**src/rtl/fifo_rd_req_to_vr_adapter.sv**
```systemverilog
// fifo_rd_req_to_vr_adapter
// Turns a request-style FIFO read port (data one cycle after the request)
// into a valid/ready stream through a small circular buffer.
// Requests are credit-limited, so a stalled consumer never causes a returned
// word to be lost.
// Optional statistics counters: define FIFO_RD_ADP_STAT_EN.
module fifo_rd_req_to_vr_adapter #(
    parameter int DATA_WD  = 32,
    parameter int BUF_SIZE = 2,
    parameter int CNT_WD   = 16
) (
    input  logic                             clk,
    input  logic                             rstn,
    input  logic                             clr_i,
    input  logic                             fifo_rd_ept_i,
    output logic                             fifo_rd_val_o,
    input  logic                             fifo_rd_val_i,
    input  logic [DATA_WD-1:0]               fifo_rd_dat_i,
    output logic                             m_val_o,
    output logic [DATA_WD-1:0]               m_dat_o,
    input  logic                             m_rdy_i,
    output logic [$clog2(BUF_SIZE+1)-1:0]    buf_usd_o,
    output logic [CNT_WD-1:0]                stat_cnt_o,
    output logic [CNT_WD-1:0]                stat_stl_o
);

    localparam int CW = $clog2(BUF_SIZE + 1);
    localparam int PW = (BUF_SIZE > 1) ? $clog2(BUF_SIZE) : 1;
    localparam logic [PW-1:0] PTR_LAST = PW'(BUF_SIZE - 1);
    localparam logic [CW:0]   BUF_LIM  = (CW + 1)'(BUF_SIZE);

    logic [CW-1:0]      cnt_q, cnt_d;
    logic               infl_q, infl_d;
    logic [PW-1:0]      wp_q, wp_d;
    logic [PW-1:0]      rp_q, rp_d;
    logic [DATA_WD-1:0] mem_q [BUF_SIZE];

    logic               pop;
    logic               push;
    logic [CW:0]        credit;

    // Handshake terms, credit check and stream outputs
    always_comb begin
        m_val_o       = (cnt_q != '0) && !clr_i;
        pop           = m_val_o && m_rdy_i;
        push          = fifo_rd_val_i && !clr_i;
        // one bit wider than cnt_q: occupancy plus in-flight can reach BUF_SIZE+1
        credit        = {1'b0, cnt_q} + (CW + 1)'(infl_q) - (CW + 1)'(pop);
        fifo_rd_val_o = !clr_i && !fifo_rd_ept_i && (credit < BUF_LIM);
        m_dat_o       = mem_q[rp_q];
        buf_usd_o     = cnt_q;
    end

    // Next-state for pointers, occupancy and in-flight flag
    always_comb begin
        wp_d   = wp_q;
        rp_d   = rp_q;
        cnt_d  = cnt_q;
        infl_d = fifo_rd_val_o;
        if (clr_i) begin
            wp_d  = '0;
            rp_d  = '0;
            cnt_d = '0;
        end else begin
            if (push) begin
                wp_d = (wp_q == PTR_LAST) ? '0 : wp_q + PW'(1);
            end
            if (pop) begin
                rp_d = (rp_q == PTR_LAST) ? '0 : rp_q + PW'(1);
            end
            if (push && !pop) begin
                cnt_d = cnt_q + CW'(1);
            end else if (pop && !push) begin
                cnt_d = cnt_q - CW'(1);
            end
        end
    end

    // Control state registers
    always_ff @(posedge clk or negedge rstn) begin
        if (!rstn) begin
            cnt_q  <= '0;
            infl_q <= 1'b0;
            wp_q   <= '0;
            rp_q   <= '0;
        end else begin
            cnt_q  <= cnt_d;
            infl_q <= infl_d;
            wp_q   <= wp_d;
            rp_q   <= rp_d;
        end
    end

    // Buffer storage; reset only so that m_dat_o reads 0 while in reset
    always_ff @(posedge clk or negedge rstn) begin
        if (!rstn) begin
            for (int unsigned i = 0; i < BUF_SIZE; i++) begin
                mem_q[i] <= '0;
            end
        end else if (push) begin
            mem_q[wp_q] <= fifo_rd_dat_i;
        end
    end

`ifdef FIFO_RD_ADP_STAT_EN
    logic [CNT_WD-1:0] stat_cnt_q, stat_cnt_d;
    logic [CNT_WD-1:0] stat_stl_q, stat_stl_d;

    // Saturating beat and stall counters; clear wins over increment
    always_comb begin
        stat_cnt_d = stat_cnt_q;
        stat_stl_d = stat_stl_q;
        if (clr_i) begin
            stat_cnt_d = '0;
            stat_stl_d = '0;
        end else begin
            if (pop && (stat_cnt_q != '1)) begin
                stat_cnt_d = stat_cnt_q + CNT_WD'(1);
            end
            if (m_val_o && !m_rdy_i && (stat_stl_q != '1)) begin
                stat_stl_d = stat_stl_q + CNT_WD'(1);
            end
        end
    end

    // Statistics registers
    always_ff @(posedge clk or negedge rstn) begin
        if (!rstn) begin
            stat_cnt_q <= '0;
            stat_stl_q <= '0;
        end else begin
            stat_cnt_q <= stat_cnt_d;
            stat_stl_q <= stat_stl_d;
        end
    end

    assign stat_cnt_o = stat_cnt_q;
    assign stat_stl_o = stat_stl_q;
`else
    assign stat_cnt_o = '0;
    assign stat_stl_o = '0;
`endif

endmodule

```
**config.mk**
```make
export PLATFORM = ihp-sg13g2
export DESIGN_NAME = fifo_rd_req_to_vr_adapter
export DESIGN_NICKNAME = d
export VERILOG_FILES = /design/src/rtl/fifo_rd_req_to_vr_adapter.sv
export SDC_FILE = /design/constraint.sdc
export NUM_CORES = 1
export LEC_CHECK = 0
export ABC_AREA = 1
export BUFFER_PORTS_ARGS = -buffer_cell sg13g2_buf_2
export CAP_MARGIN = 25
export CORE_MARGIN = 30
export CORE_UTILIZATION = 52
export DETAILED_ROUTE_END_ITERATION = 10
export PLACE_DENSITY_LB_ADDON = 0.1
export SLEW_MARGIN = 10
export SYNTH_ARGS = -nofsm -noshare
export SYNTH_HDL_FRONTEND = slang
export SYNTH_SLANG_ARGS = --single-unit
```
**constraint.sdc**
```tcl
create_clock -name clk -period 1 [get_ports clk]
set_clock_uncertainty 0.2 [all_clocks]
set_input_delay 0 -clock clk [delete_from_list [all_inputs] [get_ports clk]]
set_output_delay 0 -clock clk [all_outputs]
set_load 0.01 [all_outputs]
```
# --- Word level (Yosys, flattened, before mapping) ---
# Cells that the tools add are included.
# W data, S select, Z words.
word_totals:
  regBits: 69
  input_bits: 38
  output_inout_bits: 68
  wordCells: 49
classes:
  add_sub_neg: 6
  order_cmp: 4
  muxes: 15
  bitwise_logic: 2
  reduce_logical: 16
ops:
  columns: ["cell", "n"]
  rows:
  - ["$mux W32", 4]
  - ["$bwmux W64", 1]
  - ["$demux W32 S1", 1]
  - ["$logic_and A1 B1 Y1", 8]
  - ["$mux W1", 6]
  - ["$mux W2", 3]
  - ["$reduce_bool A2 Y1", 3]
  - ["$ge A2 B2 Y1 const B", 2]
  - ["$logic_not A1 Y1", 4]
  - ["$not A1 Y2", 2]
  - ["$add A2 B1 Y3", 1]
  - ["$lt A3 B2 Y1 const B", 1]
  - ["$reduce_bool A3 Y1", 1]
  - ["$sub A3 B1 Y3", 1]
  - ["$add A1 B1 Y1 const B", 2]
  - ["$add A2 B1 Y2 const B", 1]
  - ["$lt A2 B1 Y1 const B", 1]
  - ["$sub A2 B1 Y2 const B", 1]

# --- Logic depth before layout (Yosys ltp) ---
# Gate-level depths: netlist (run 1).
depth:
  ltp_word: 7
  ltp_mapped: 7
  mapped_depth_nobuf: 7

# --- Worst setup path before layout (run 1) ---
# Ideal clock, no wire load.
synth_path:
  path_kind: "register to register"
  from: "register cnt_q[0] (netlist: buf_usd_o[0])"
  to: "register infl_q"
  setup_ps: 168
  arrival_time_ps: 747
  setup_slack_ps: -115
  path_stages_with_launch: 7
  synth_period_minus_slack_ps: 1115
  path_cell_list: "dfrbpq_1 nor2_1 nor2b_2 nand2_2 nor2_2 nor2b_1 nor3_1"
synth_between:
  elab_chain_cells: 6
  elab_cells_between_ends: 7
synth_rtl:
  columns: ["item", "line_no", "source"]
  rows:
  - ["from (decl)", "32", "logic [CW-1:0] cnt_q, cnt_d;"]
  - ["from (signal assigned)", "87", "cnt_q <= cnt_d;"]
  - ["$reduce_bool A2 Y1", "44", "m_val_o = (cnt_q != '0) && !clr_i;"]
  - ["$logic_and A1 B1 Y1", "44", null]
  - ["via m_val_o", "19", "output logic m_val_o,"]
  - ["$logic_and A1 B1 Y1", "45", "pop = m_val_o && m_rdy_i;"]
  - ["$sub A3 B1 Y3", "48", "credit = {1'b0, cnt_q} + (CW + 1)'(infl_q) - (CW + 1)'(pop);"]
  - ["$lt A3 B2 Y1", "49", "fifo_rd_val_o = !clr_i && !fifo_rd_ept_i && (credit < BUF_LIM);"]
  - ["$logic_and A1 B1 Y1", "49", null]
  - ["via fifo_rd_val_o", "16", "output logic fifo_rd_val_o,"]
  - ["to (signal assigned)", "88", "infl_q <= infl_d;"]
  - ["to (decl)", "33", "logic infl_q, infl_d;"]
# The timed path passes the listed nets, and every way through them passes these cells.
# A chain may end at the register's enable or synchronous reset.

# --- Worst setup path in the final report (run 1) ---
layout_path:
  from: "register cnt_q[1] (netlist: buf_usd_o[1])"
  to: "output port fifo_rd_val_o"
layout_between:
  elab_chain_cells: 6
  elab_cells_between_ends: 7
layout_rtl:
  columns: ["item", "line_no"]
  rows:
  - ["parallel branches: the longest is 3 deep, another holds $add A2 B1 Y3", null]
  - ["$sub A3 B1 Y3 *", "48"]
  - ["$lt A3 B2 Y1 *", "49"]
  - ["$logic_and A1 B1 Y1 *", "49"]
  - ["to (decl)", "16"]
# Every way passes the cells marked *.

==> results.json, run 1 <==
{
  "status": "finished with violations",
  "violations": "hold timing, fanout limit, setup timing",
  "n_antenna_cell": 0,
  "ios": 106,
  "grt_pass1_vias": 2844,
  "synth_compound_area_share_pct": 10.37,
  "synth_comb_area_leader": "simple AND/OR/NAND/NOR gates",
  "yosysWarningCount": 1,
  "reg2reg_from": "buf_usd_o[1]$_DFFE_PN0P_",
  "cp-start-kind": "flop",
  "worstPathRequired_ns": 0.80,
  "p_leak_uw": 0.2574,
  "path_delay_family": "simple AND/OR/NAND/NOR gates",
  "synth_xor_xnor_area_share_pct": 0.2439,
  "ir_worst_vdd_mv": 9.655,
  "fmax_ghz": 0.8045,
  "worstHoldPathType": "in2reg",
  "grt_max_degree": 17,
  "layout_commonest_cell": "buf_2",
  "area_growth_pct": 37.01,
  "ctsLongestPathBuffers": 2,
  "setup_viol": 37,
  "final.period_utilization_pct": 124.3,
  "vias": 2651,
  "firstDrtPassIters": 4,
  "finalHoldViolCount": 2,
  "worst_slew_pin_slew_ns": 0.2328,
  "tap_cells": 0,
  "core_area_um2": 11280,
  "gp_congestion": 0.5238,
  "finalCriticalPeriod_ns": 1.243,
  "overflow": 0,
  "synthMuxAreaShare_pct": 9.756,
  "startpoint": "buf_usd_o[1]$_DFFE_PN0P_",
  "rr_worst_depth": 8,
  "ys_seq_area_share_pct": 56.80,
  "drtIter0Drc": 89,
  "crit_arrival_ns": 1.04,
  "finalSetupTns_ns": -6.330,
  "cts_buffers": 17,
  "critPathKind": "reg2out",
  "clock-sinks": 69,
  "rsz0062_at_grt": "yes",
  "cp_cell_sequence": "nor2_2, nor2b_2, nand2_2, nor3_1, nor3_2, buf_2",
  "worstSetupEndpoint": "fifo_rd_val_o",
  "row_count": 28,
  "yosys.area.top_type": "dfrbpq_1",
  "ctsHoldBuffers": 38,
  "htreeDepth": 4,
  "r2r_end": "buf_usd_o[1]$_DFFE_PN0P_",
  "cts-root-buf": "buf_4",
  "min_path_cells": 5,
  "routed_wl_mm": 12.65,
  "initial_core_util_pct": 52.77,
  "io_buffers": 73,
  "die-height_um": 167.0,
  "drive_gt1_share_pct": 25.90,
  "netlist_instances": 348,
  "antenna_found_initial": 0,
  "post-route-drc-count": 0,
  "viasPerCell": 5.011,
  "report.power.total_uw": 8498,
  "track_usage_pct": 6.185,
  "nNetsFinal": 554,
  "grt_pass1_wl_mm": 19.27,
  "syn_area_per_cell_um2": 17.10,
  "clock_latency_ns": 0.33,
  "cp-end-kind": "output port",
  "path_max_fanout": 4,
  "critPathSlowestCell": "dfrbpq_2",
  "whs_ns": -0.03596,
  "crit_cells": 6,
  "clk_pin_slew_ns": 0.03,
  "path_buf_inv": 1,
  "rrSetupSlack_ns": -0.10,
  "cts_tree": "done",
  "wire_per_inst_um": 23.91,
  "cp_slowest_stage_delay_ns": 0.21,
  "drv_fanout": 1,
  "dp.final_hpwl_mm": 9.588,
  "drtAntennaViolNets": 0,
  "max_slew_margin_pct": 90.71,
  "synth_cell_types": 20,
  "die_w_um": 167.0,
  "maxCapViolCount": 0,
  "netlist_area_um2": 5951,
  "synth-seq-cells": 69,
  "finish.utilization_pct": 72.30,
  "synth_area_leaders": "dfrbpq_1, o21ai_1, mux2_1, nand2_1, buf_1",
  "die_area_um2": 27880,
  "p_per_area_nw_per_um2": 1042,
  "synth_top_area_share_pct": 56.80,
  "synth_simple_gate_area_share_pct": 11.49,
  "final_cell_mix": "buf_2, nand2_1, o21ai_1",
  "setup_slack_ns": -0.2431,
  "slew_viol_final": 0
}
-- synth_stat cells, drive strengths merged --
| cell type | instances |
|---|---|
| nand2 | 74 |
| dfrbpq | 69 |
| o21ai | 67 |
| buf | 50 |
| inv | 38 |
| mux2 | 32 |
| nor2 | 6 |
| nand3 | 4 |
| nor2b | 2 |
| nor3 | 2 |
| a21oi | 1 |
| nand2b | 1 |
| tielo | 1 |
| xnor2 | 1 |
-- cell type report --
class / count / area (µm²)
Multi-Input combinational cell: 190 / 1918
Tie cell: 32 / 232.2
Clock inverter: 11 / 59.88
Fill cell: 527 / 3124
Sequential cell: 69 / 3386
Inverter: 38 / 219.5
Timing Repair Buffer: 168 / 1918
Clock buffer: 21 / 420.9
-- worst register-to-register path: stages, from the launching register on --
cell,delay (ns)
dfrbpq_2,0.21
nor2_2,0.05
nor2b_2,0.06
buf_1,0.08
buf_2,0.07
nand3_1,0.13
nand2_1,0.06
nand3_1,0.08
nand2_1,0.04
-- cell families (layout without fill, tap and decap cells) --
group                     after synthesis  in the layout
and+or+nand+nor                        89             89
buffers and inverters                  88            238
DFF                                    69             69
AOI/OAI and AO/OA                      68             68
muxes                                  32             32
other                                   1             32
xor gates and xnor gates                1              1
-- repair_timing --
item                                   in CTS  in global routing
pin swaps                                   2                  2
setup buffers                               7                  2
setup endpoints to repair                  40                 95
endpoints found under the hold margin     138                  2
gates resized for setup                    12                 20
-- how the worst min path moves through the flow --
stage,start,end
floorplan,rstn,infl_q$_DFF_PN0_
detailed placement,fifo_rd_dat_i[18],mem_q[50]$_DFFE_PN0P_
global route,clr_i,infl_q$_DFF_PN0_
global placement,fifo_rd_dat_i[30],mem_q[30]$_DFFE_PN0P_
finish,clr_i,infl_q$_DFF_PN0_
CTS,fifo_rd_ept_i,infl_q$_DFF_PN0_
-- stage by stage --
stage	setup WS (ns)	cells	area (µm²)
after global routing	-0.3349	529	8154
after global placement	0.02693	450	6840
after detailed placement	-0.0001684	450	6840
after floorplan	-0.01619	379	6187
final	-0.2431	529	8154
after CTS	-0.2380	527	8069
-- layer usage --
metal / track usage [%] / wire length [µm] / vias to the layer above
Metal5: 0 / 0 / -
Metal4: 0 / 129 / 0
Metal2: 15.80 / 7172 / 1173
Metal3: 9.636 / 5349 / 21
Metal1: - / - / 1457
-- sequential cells by signal (all words and copies together), names as in the netlist --
name	cells
mem_q	64
rp_q	1
infl_q	1
buf_usd_o	2
wp_q	1
-- where the power goes --
group | internal (µW) | switching, µW
logic | 973 | 773
registers | 4470 | 217
clock network | 1280 | 783
No activity file was read; power rests on OpenSTA's default activity.
==> run 2: changes to the inputs <==
--- a/config.mk
+++ b/config.mk
@@ -9,7 +9,7 @@
 export BUFFER_PORTS_ARGS = -buffer_cell sg13g2_buf_2
 export CAP_MARGIN = 25
 export CORE_MARGIN = 30
-export CORE_UTILIZATION = 52
+export CORE_UTILIZATION = 35
 export DETAILED_ROUTE_END_ITERATION = 10
 export PLACE_DENSITY_LB_ADDON = 0.1
 export SLEW_MARGIN = 10
==> constraint.sdc (replaced) <==
create_clock -name clk -period 1.2 [get_ports clk]
set_clock_uncertainty 0.2 [all_clocks]
set_input_delay 0 -clock clk [delete_from_list [all_inputs] [get_ports clk]]
set_output_delay 0 -clock clk [all_outputs]
set_load 0.01 [all_outputs]
==> results.json, run 2 (synthesis results as in run 1) <==
{
  "nNetsFinal": 559,
  "clock_latency_ns": 0.33,
  "grt_pass1_vias": 3005,
  "largest_register_ff_count": 64,
  "num-fill-cells": 1009,
  "routed_wl_mm": 13.10,
  "post-place-ws_ns": 0.1267,
  "vias": 2697,
  "worstHoldPathType": "in2reg",
  "drtIter0Drc": 84,
  "ff_latch_area_um2": 3386,
  "fmax_ghz": 0.7641,
  "cts-root-buf": "buf_4",
  "post-route-drc-count": 0,
  "multi_input_area_um2": 1918,
  "cp-end-kind": "output port",
  "drtAntennaViolNets": 0,
  "max_slew_margin_pct": 90.95,
  "ctsLongestPathBuffers": 2,
  "metal2Wirelength_mm": 6.973,
  "report.power.total_uw": 7102,
  "clk_pin_slew_ns": 0.03,
  "maxCapViolCount": 0,
  "setup_viol": 1,
  "worst_slew_pin_slew_ns": 0.2269,
  "die_area_um2": 36250,
  "setup_slack_ns": -0.1088,
  "rr_worst_depth": 4,
  "initial_core_util_pct": 35.60,
  "fin_area_um2": 8156,
  "slew_viol_final": 0,
  "routed-wl-metal4_um": 86,
  "rrSetupSlack_ns": 0.05,
  "io_buffers": 73,
  "track_usage_pct": 4.940,
  "cts_tree": "done",
  "cts_buffers": 17,
  "wire_per_inst_um": 24.71,
  "firstDrtPassIters": 4,
  "r2r_end": "buf_usd_o[0]$_DFFE_PN0P_",
  "rsz0062_at_grt": "yes",
  "tap_cells": 0,
  "critPathKind": "in2out",
  "core_area_um2": 16720,
  "clock-sinks": 69,
  "finalHoldViolCount": 1,
  "crit_arrival_ns": 1.11,
  "drive_gt1_share_pct": 23.21,
  "whs_ns": -0.02452,
  "gp_congestion": 0.5193,
  "reg2reg_from": "buf_usd_o[0]$_DFFE_PN0P_",
  "ios": 106,
  "post_dp_cell_area_um2": 6757,
  "path_max_fanout": 4,
  "dp.final_hpwl_mm": 10.07,
  "viasPerCell": 5.089,
  "row_count": 34,
  "violations": "hold timing, fanout limit, setup timing",
  "regMostFlops": "mem_q",
  "final.period_utilization_pct": 109.1,
  "die_w_um": 190.4,
  "startpoint": "clr_i",
  "status": "finished with violations",
  "area_growth_pct": 37.04,
  "grt_pass1_wl_mm": 19.81,
  "worstSetupEndpoint": "fifo_rd_val_o",
  "p_leak_uw": 0.5892,
  "ir_worst_vdd_mv": 5.886,
  "finish.utilization_pct": 48.78,
  "finalCriticalPeriod_ns": 1.309,
  "grt_max_degree": 17,
  "cp-start-kind": "input port",
  "antenna_found_initial": 0,
  "p_per_area_nw_per_um2": 870.8,
  "wl_metal3_mm": 6.036,
  "drv_fanout": 1,
  "worstPathRequired_ns": 1.00,
  "layout_commonest_cell": "buf_2",
  "n_antenna_cell": 0,
  "final_cell_mix": "buf_2, nand2_1, o21ai_1",
  "die-height_um": 190.4,
  "overflow": 0,
  "htreeDepth": 4
}
-- run 2: how the worst min path moves through the flow --
stage / start / end / slack, ns / cells past startpoint
floorplan: rstn / buf_usd_o[0]$_DFFE_PN0P_ / -0.10 / 0
finish: clr_i / infl_q$_DFF_PN0_ / -0.02 / 5
global route: clr_i / infl_q$_DFF_PN0_ / -0.03 / 5
global placement: fifo_rd_dat_i[24] / mem_q[56]$_DFFE_PN0P_ / -0.005 / 3
detailed placement: fifo_rd_dat_i[25] / mem_q[25]$_DFFE_PN0P_ / -0.006 / 3
CTS: fifo_rd_ept_i / infl_q$_DFF_PN0_ / 0.02 / 5
-- run 2: where the power goes --
group / switching (µW) / internal [µW] / total (µW)
registers: 159 / 3720 / 3880
clock network: 643 / 1030 / 1670
logic: 674 / 871 / 1540
-- run 2: per-layer routing --
layer / track usage (%) / share of wire, %
Metal5: 0 / 0
Metal4: 0 / 0.66
Metal3: 8.490 / 46
Metal2: 11.59 / 53
-- run 2: critical path: stages --
cell and delay (ns):
buf_2 0.09, inv_8 0.03, dlygate4sd3_1 0.40, nor2b_2 0.15, nand2_2 0.11, inv_2 0.04, o21ai_1 0.08, nor3_2 0.10
buf_2 0.10
-- run 2: repair_timing --
item,in CTS,in global routing
pin swaps,1,6
hold buffers,41,1
endpoints found under the hold margin,108,10
setup buffers,6,12
resized for setup,6,20
setup endpoints to repair,31,34
-- run 2: area by class of cell --
class	count	share of cell area, %
clock buffers	17	4.805
clock inverters	11	0.7341
flip-flops and latches	69	41.51
multi-input cells	190	23.51
inverters	38	2.736
tie cells	32	2.848
repair buffers	173	23.85
-- run 2: through the flow --
step           hold slack (ns)  setup TNS, ns  cells
6_report              -0.02452        -0.1088    530
5_1_grt               -0.03001         -1.115    530
4_1_cts                0.01593         -1.923    520
3_5_place_dp         -0.005663              0    445
3_3_place_gp         -0.004733              0    445
2_1_floorplan          -0.1030              0    379
==> run 3: changes to the inputs <==
--- a/config.mk
+++ b/config.mk
@@ -11,7 +11,6 @@
 export CORE_MARGIN = 30
 export CORE_UTILIZATION = 35
 export DETAILED_ROUTE_END_ITERATION = 10
-export PLACE_DENSITY_LB_ADDON = 0.1
 export SLEW_MARGIN = 10
 export SYNTH_ARGS = -nofsm -noshare
 export SYNTH_HDL_FRONTEND = slang
==> results.json, run 3 (synthesis results as in run 1) <==
{
  "htreeDepth": 4,
  "area_growth_pct": 37.20,
  "die_area_um2": 36250,
  "p_leak_uw": 0.5958,
  "cp-start-kind": "flop",
  "clock-sinks": 69,
  "power_frac_seq_pct": 54.4,
  "worst_slew_pin_slew_ns": 0.2225,
  "cp-end-kind": "output port",
  "worstHoldPathType": "in2reg",
  "critPathKind": "reg2out",
  "die_w_um": 190.4,
  "grt_max_degree": 17,
  "tap_cells": 0,
  "row_count": 34,
  "p_per_area_nw_per_um2": 877.1,
  "finish.utilization_pct": 48.84,
  "rsz0062_at_grt": "yes",
  "slew_viol_final": 0,
  "fin_cells": 527,
  "drtAntennaViolNets": 0,
  "final_cell_mix": "buf_2, nand2_1, o21ai_1",
  "n_antenna_cell": 0,
  "ios": 106,
  "cts_tree": "done",
  "routed_wl_mm": 13.36,
  "whs_ns": -0.2902,
  "violations": "hold timing, fanout limit, setup timing",
  "grt_pass1_vias": 2999,
  "dp.final_hpwl_mm": 10.13,
  "report.power.total_uw": 7162,
  "drv_fanout": 1,
  "core_area_um2": 16720,
  "layout_commonest_cell": "buf_2",
  "ctsLongestPathBuffers": 2,
  "drive_gt1_share_pct": 23.53,
  "clock_latency_ns": 0.33,
  "largest_register_ff_count": 64,
  "num-fill-cells": 973,
  "crit_arrival_ns": 1.07,
  "clk_pin_slew_ns": 0.03,
  "vias": 2713,
  "switching_share_pct": 21.18,
  "wire_per_inst_um": 25.36,
  "multi_input_area_um2": 1918,
  "ff_latch_area_um2": 3386,
  "ir_worst_vdd_mv": 20.09,
  "overflow": 0,
  "gp_congestion": 0.5685,
  "regMostFlops": "mem_q",
  "power.internal_uw": 5644,
  "drtIter0Drc": 102,
  "p_comb_share_pct": 22.1,
  "antenna_found_initial": 0,
  "initial_core_util_pct": 35.60,
  "path_max_fanout": 4,
  "clkPwrFrac_pct": 23.4,
  "viasPerCell": 5.148,
  "grt_pass1_wl_mm": 19.99,
  "firstDrtPassIters": 4,
  "max_slew_margin_pct": 91.13,
  "nNetsFinal": 556,
  "finalCriticalPeriod_ns": 1.274,
  "status": "finished with violations",
  "io_buffers": 73,
  "finalHoldViolCount": 3,
  "final.period_utilization_pct": 106.2,
  "track_usage_pct": 4.997,
  "placedCellCount": 446,
  "fmax_ghz": 0.7850,
  "post-route-drc-count": 0,
  "setup_viol": 1,
  "p_switching_uw": 1517,
  "worstPathRequired_ns": 1.00,
  "die-height_um": 190.4,
  "setup_slack_ns": -0.07388,
  "cts_buffers": 17,
  "maxCapViolCount": 0,
  "cts-root-buf": "buf_4"
}
run 3: changes by cell type in the layout (fill, tap and decap cells not counted):
cell	change
buf_1	-3
buf_16	+1
buf_2	+1
buf_4	-1
buf_8	+1
dlygate4sd2_1	-1
dlygate4sd3_1	-1
inv_1	+1
inv_2	-1
run 3: cell type report:
type	instances	share of cell area, %
tie cells	32	2.844
clock inverters	11	0.7333
flip-flops and latches	69	41.47
multi-input cells	190	23.49
repair buffers	170	23.96
inverters	38	2.711
clock buffers	17	4.800
run 3: repair_timing:
action / CTS / global route
hold buffers: 39 / 1
setup buffers: 8 / 7
endpoints found under the hold margin: 97 / 3
gates resized for setup: 17 / 10
endpoints found under the setup margin: 31 / 28
pin swaps: 1 / 5
run 3: per-stage QoR:
step / cell area [µm²] / setup WS [ns] / hold slack, ns / TNS (ns)
4_1_cts: 8032 / -0.06002 / 0.01165 / -0.3679
3_3_place_gp: 6773 / 0.1574 / -0.008369 / 0
5_1_grt: 8165 / -0.1629 / -0.3053 / -0.9097
3_5_place_dp: 6780 / -0.000004774 / -0.002884 / -0.000004774
2_1_floorplan: 6176 / 0.08452 / -0.1030 / 0
6_report: 8165 / -0.07388 / -0.2902 / -0.07388
run 3: metal layers:
metal   global-route usage (%)  vias up  routed length (µm)  share of wire [%]
Metal5                       0        -                   0                  0
Metal4                       0        0                  85               0.64
Metal3                   9.014       23                6556                 49
Metal2                   11.17     1233                6722                 50
Metal1                       -     1457                   -                  -
run 3: critical path, cell delays in order (launching register included):
cell	delay [ns]
dfrbpq_2	0.21
nor2_2	0.05
nor2b_2	0.06
nand2_2	0.09
inv_2	0.04
o21ai_1	0.08
nor3_2	0.11
buf_2	0.11
run 3: power by group through the flow:
stage               combinational [µW]  clock [µW]  sequential (µW)
finish                            1580        1680             3900
global route                      1740        1810             3940
CTS                               1490        1720             3900
detailed placement                1270           0             3930
global placement                  1250           0             3920
floorplan                          786           0             3870
run 3: path summary, 6_finish.rpt:
kind,startpoint,cells past startpoint,slack [ns],to
max in group asynchronous,rstn,4,0.33,mem_q[46]$_DFFE_PN0P_
worst min register to register,mem_q[45]$_DFFE_PN0P_,2,0.09,mem_q[45]$_DFFE_PN0P_
worst max register to register,buf_usd_o[0]$_DFFE_PN0P_,4,0.07,buf_usd_o[0]$_DFFE_PN0P_
worst min-delay path,clr_i,4,-0.29,rp_q$_DFFE_PN0P_
min in group asynchronous,rstn,2,0.09,mem_q[2]$_DFFE_PN0P_
worst max-delay path,buf_usd_o[0]$_DFFE_PN0P_,7,-0.07,fifo_rd_val_o
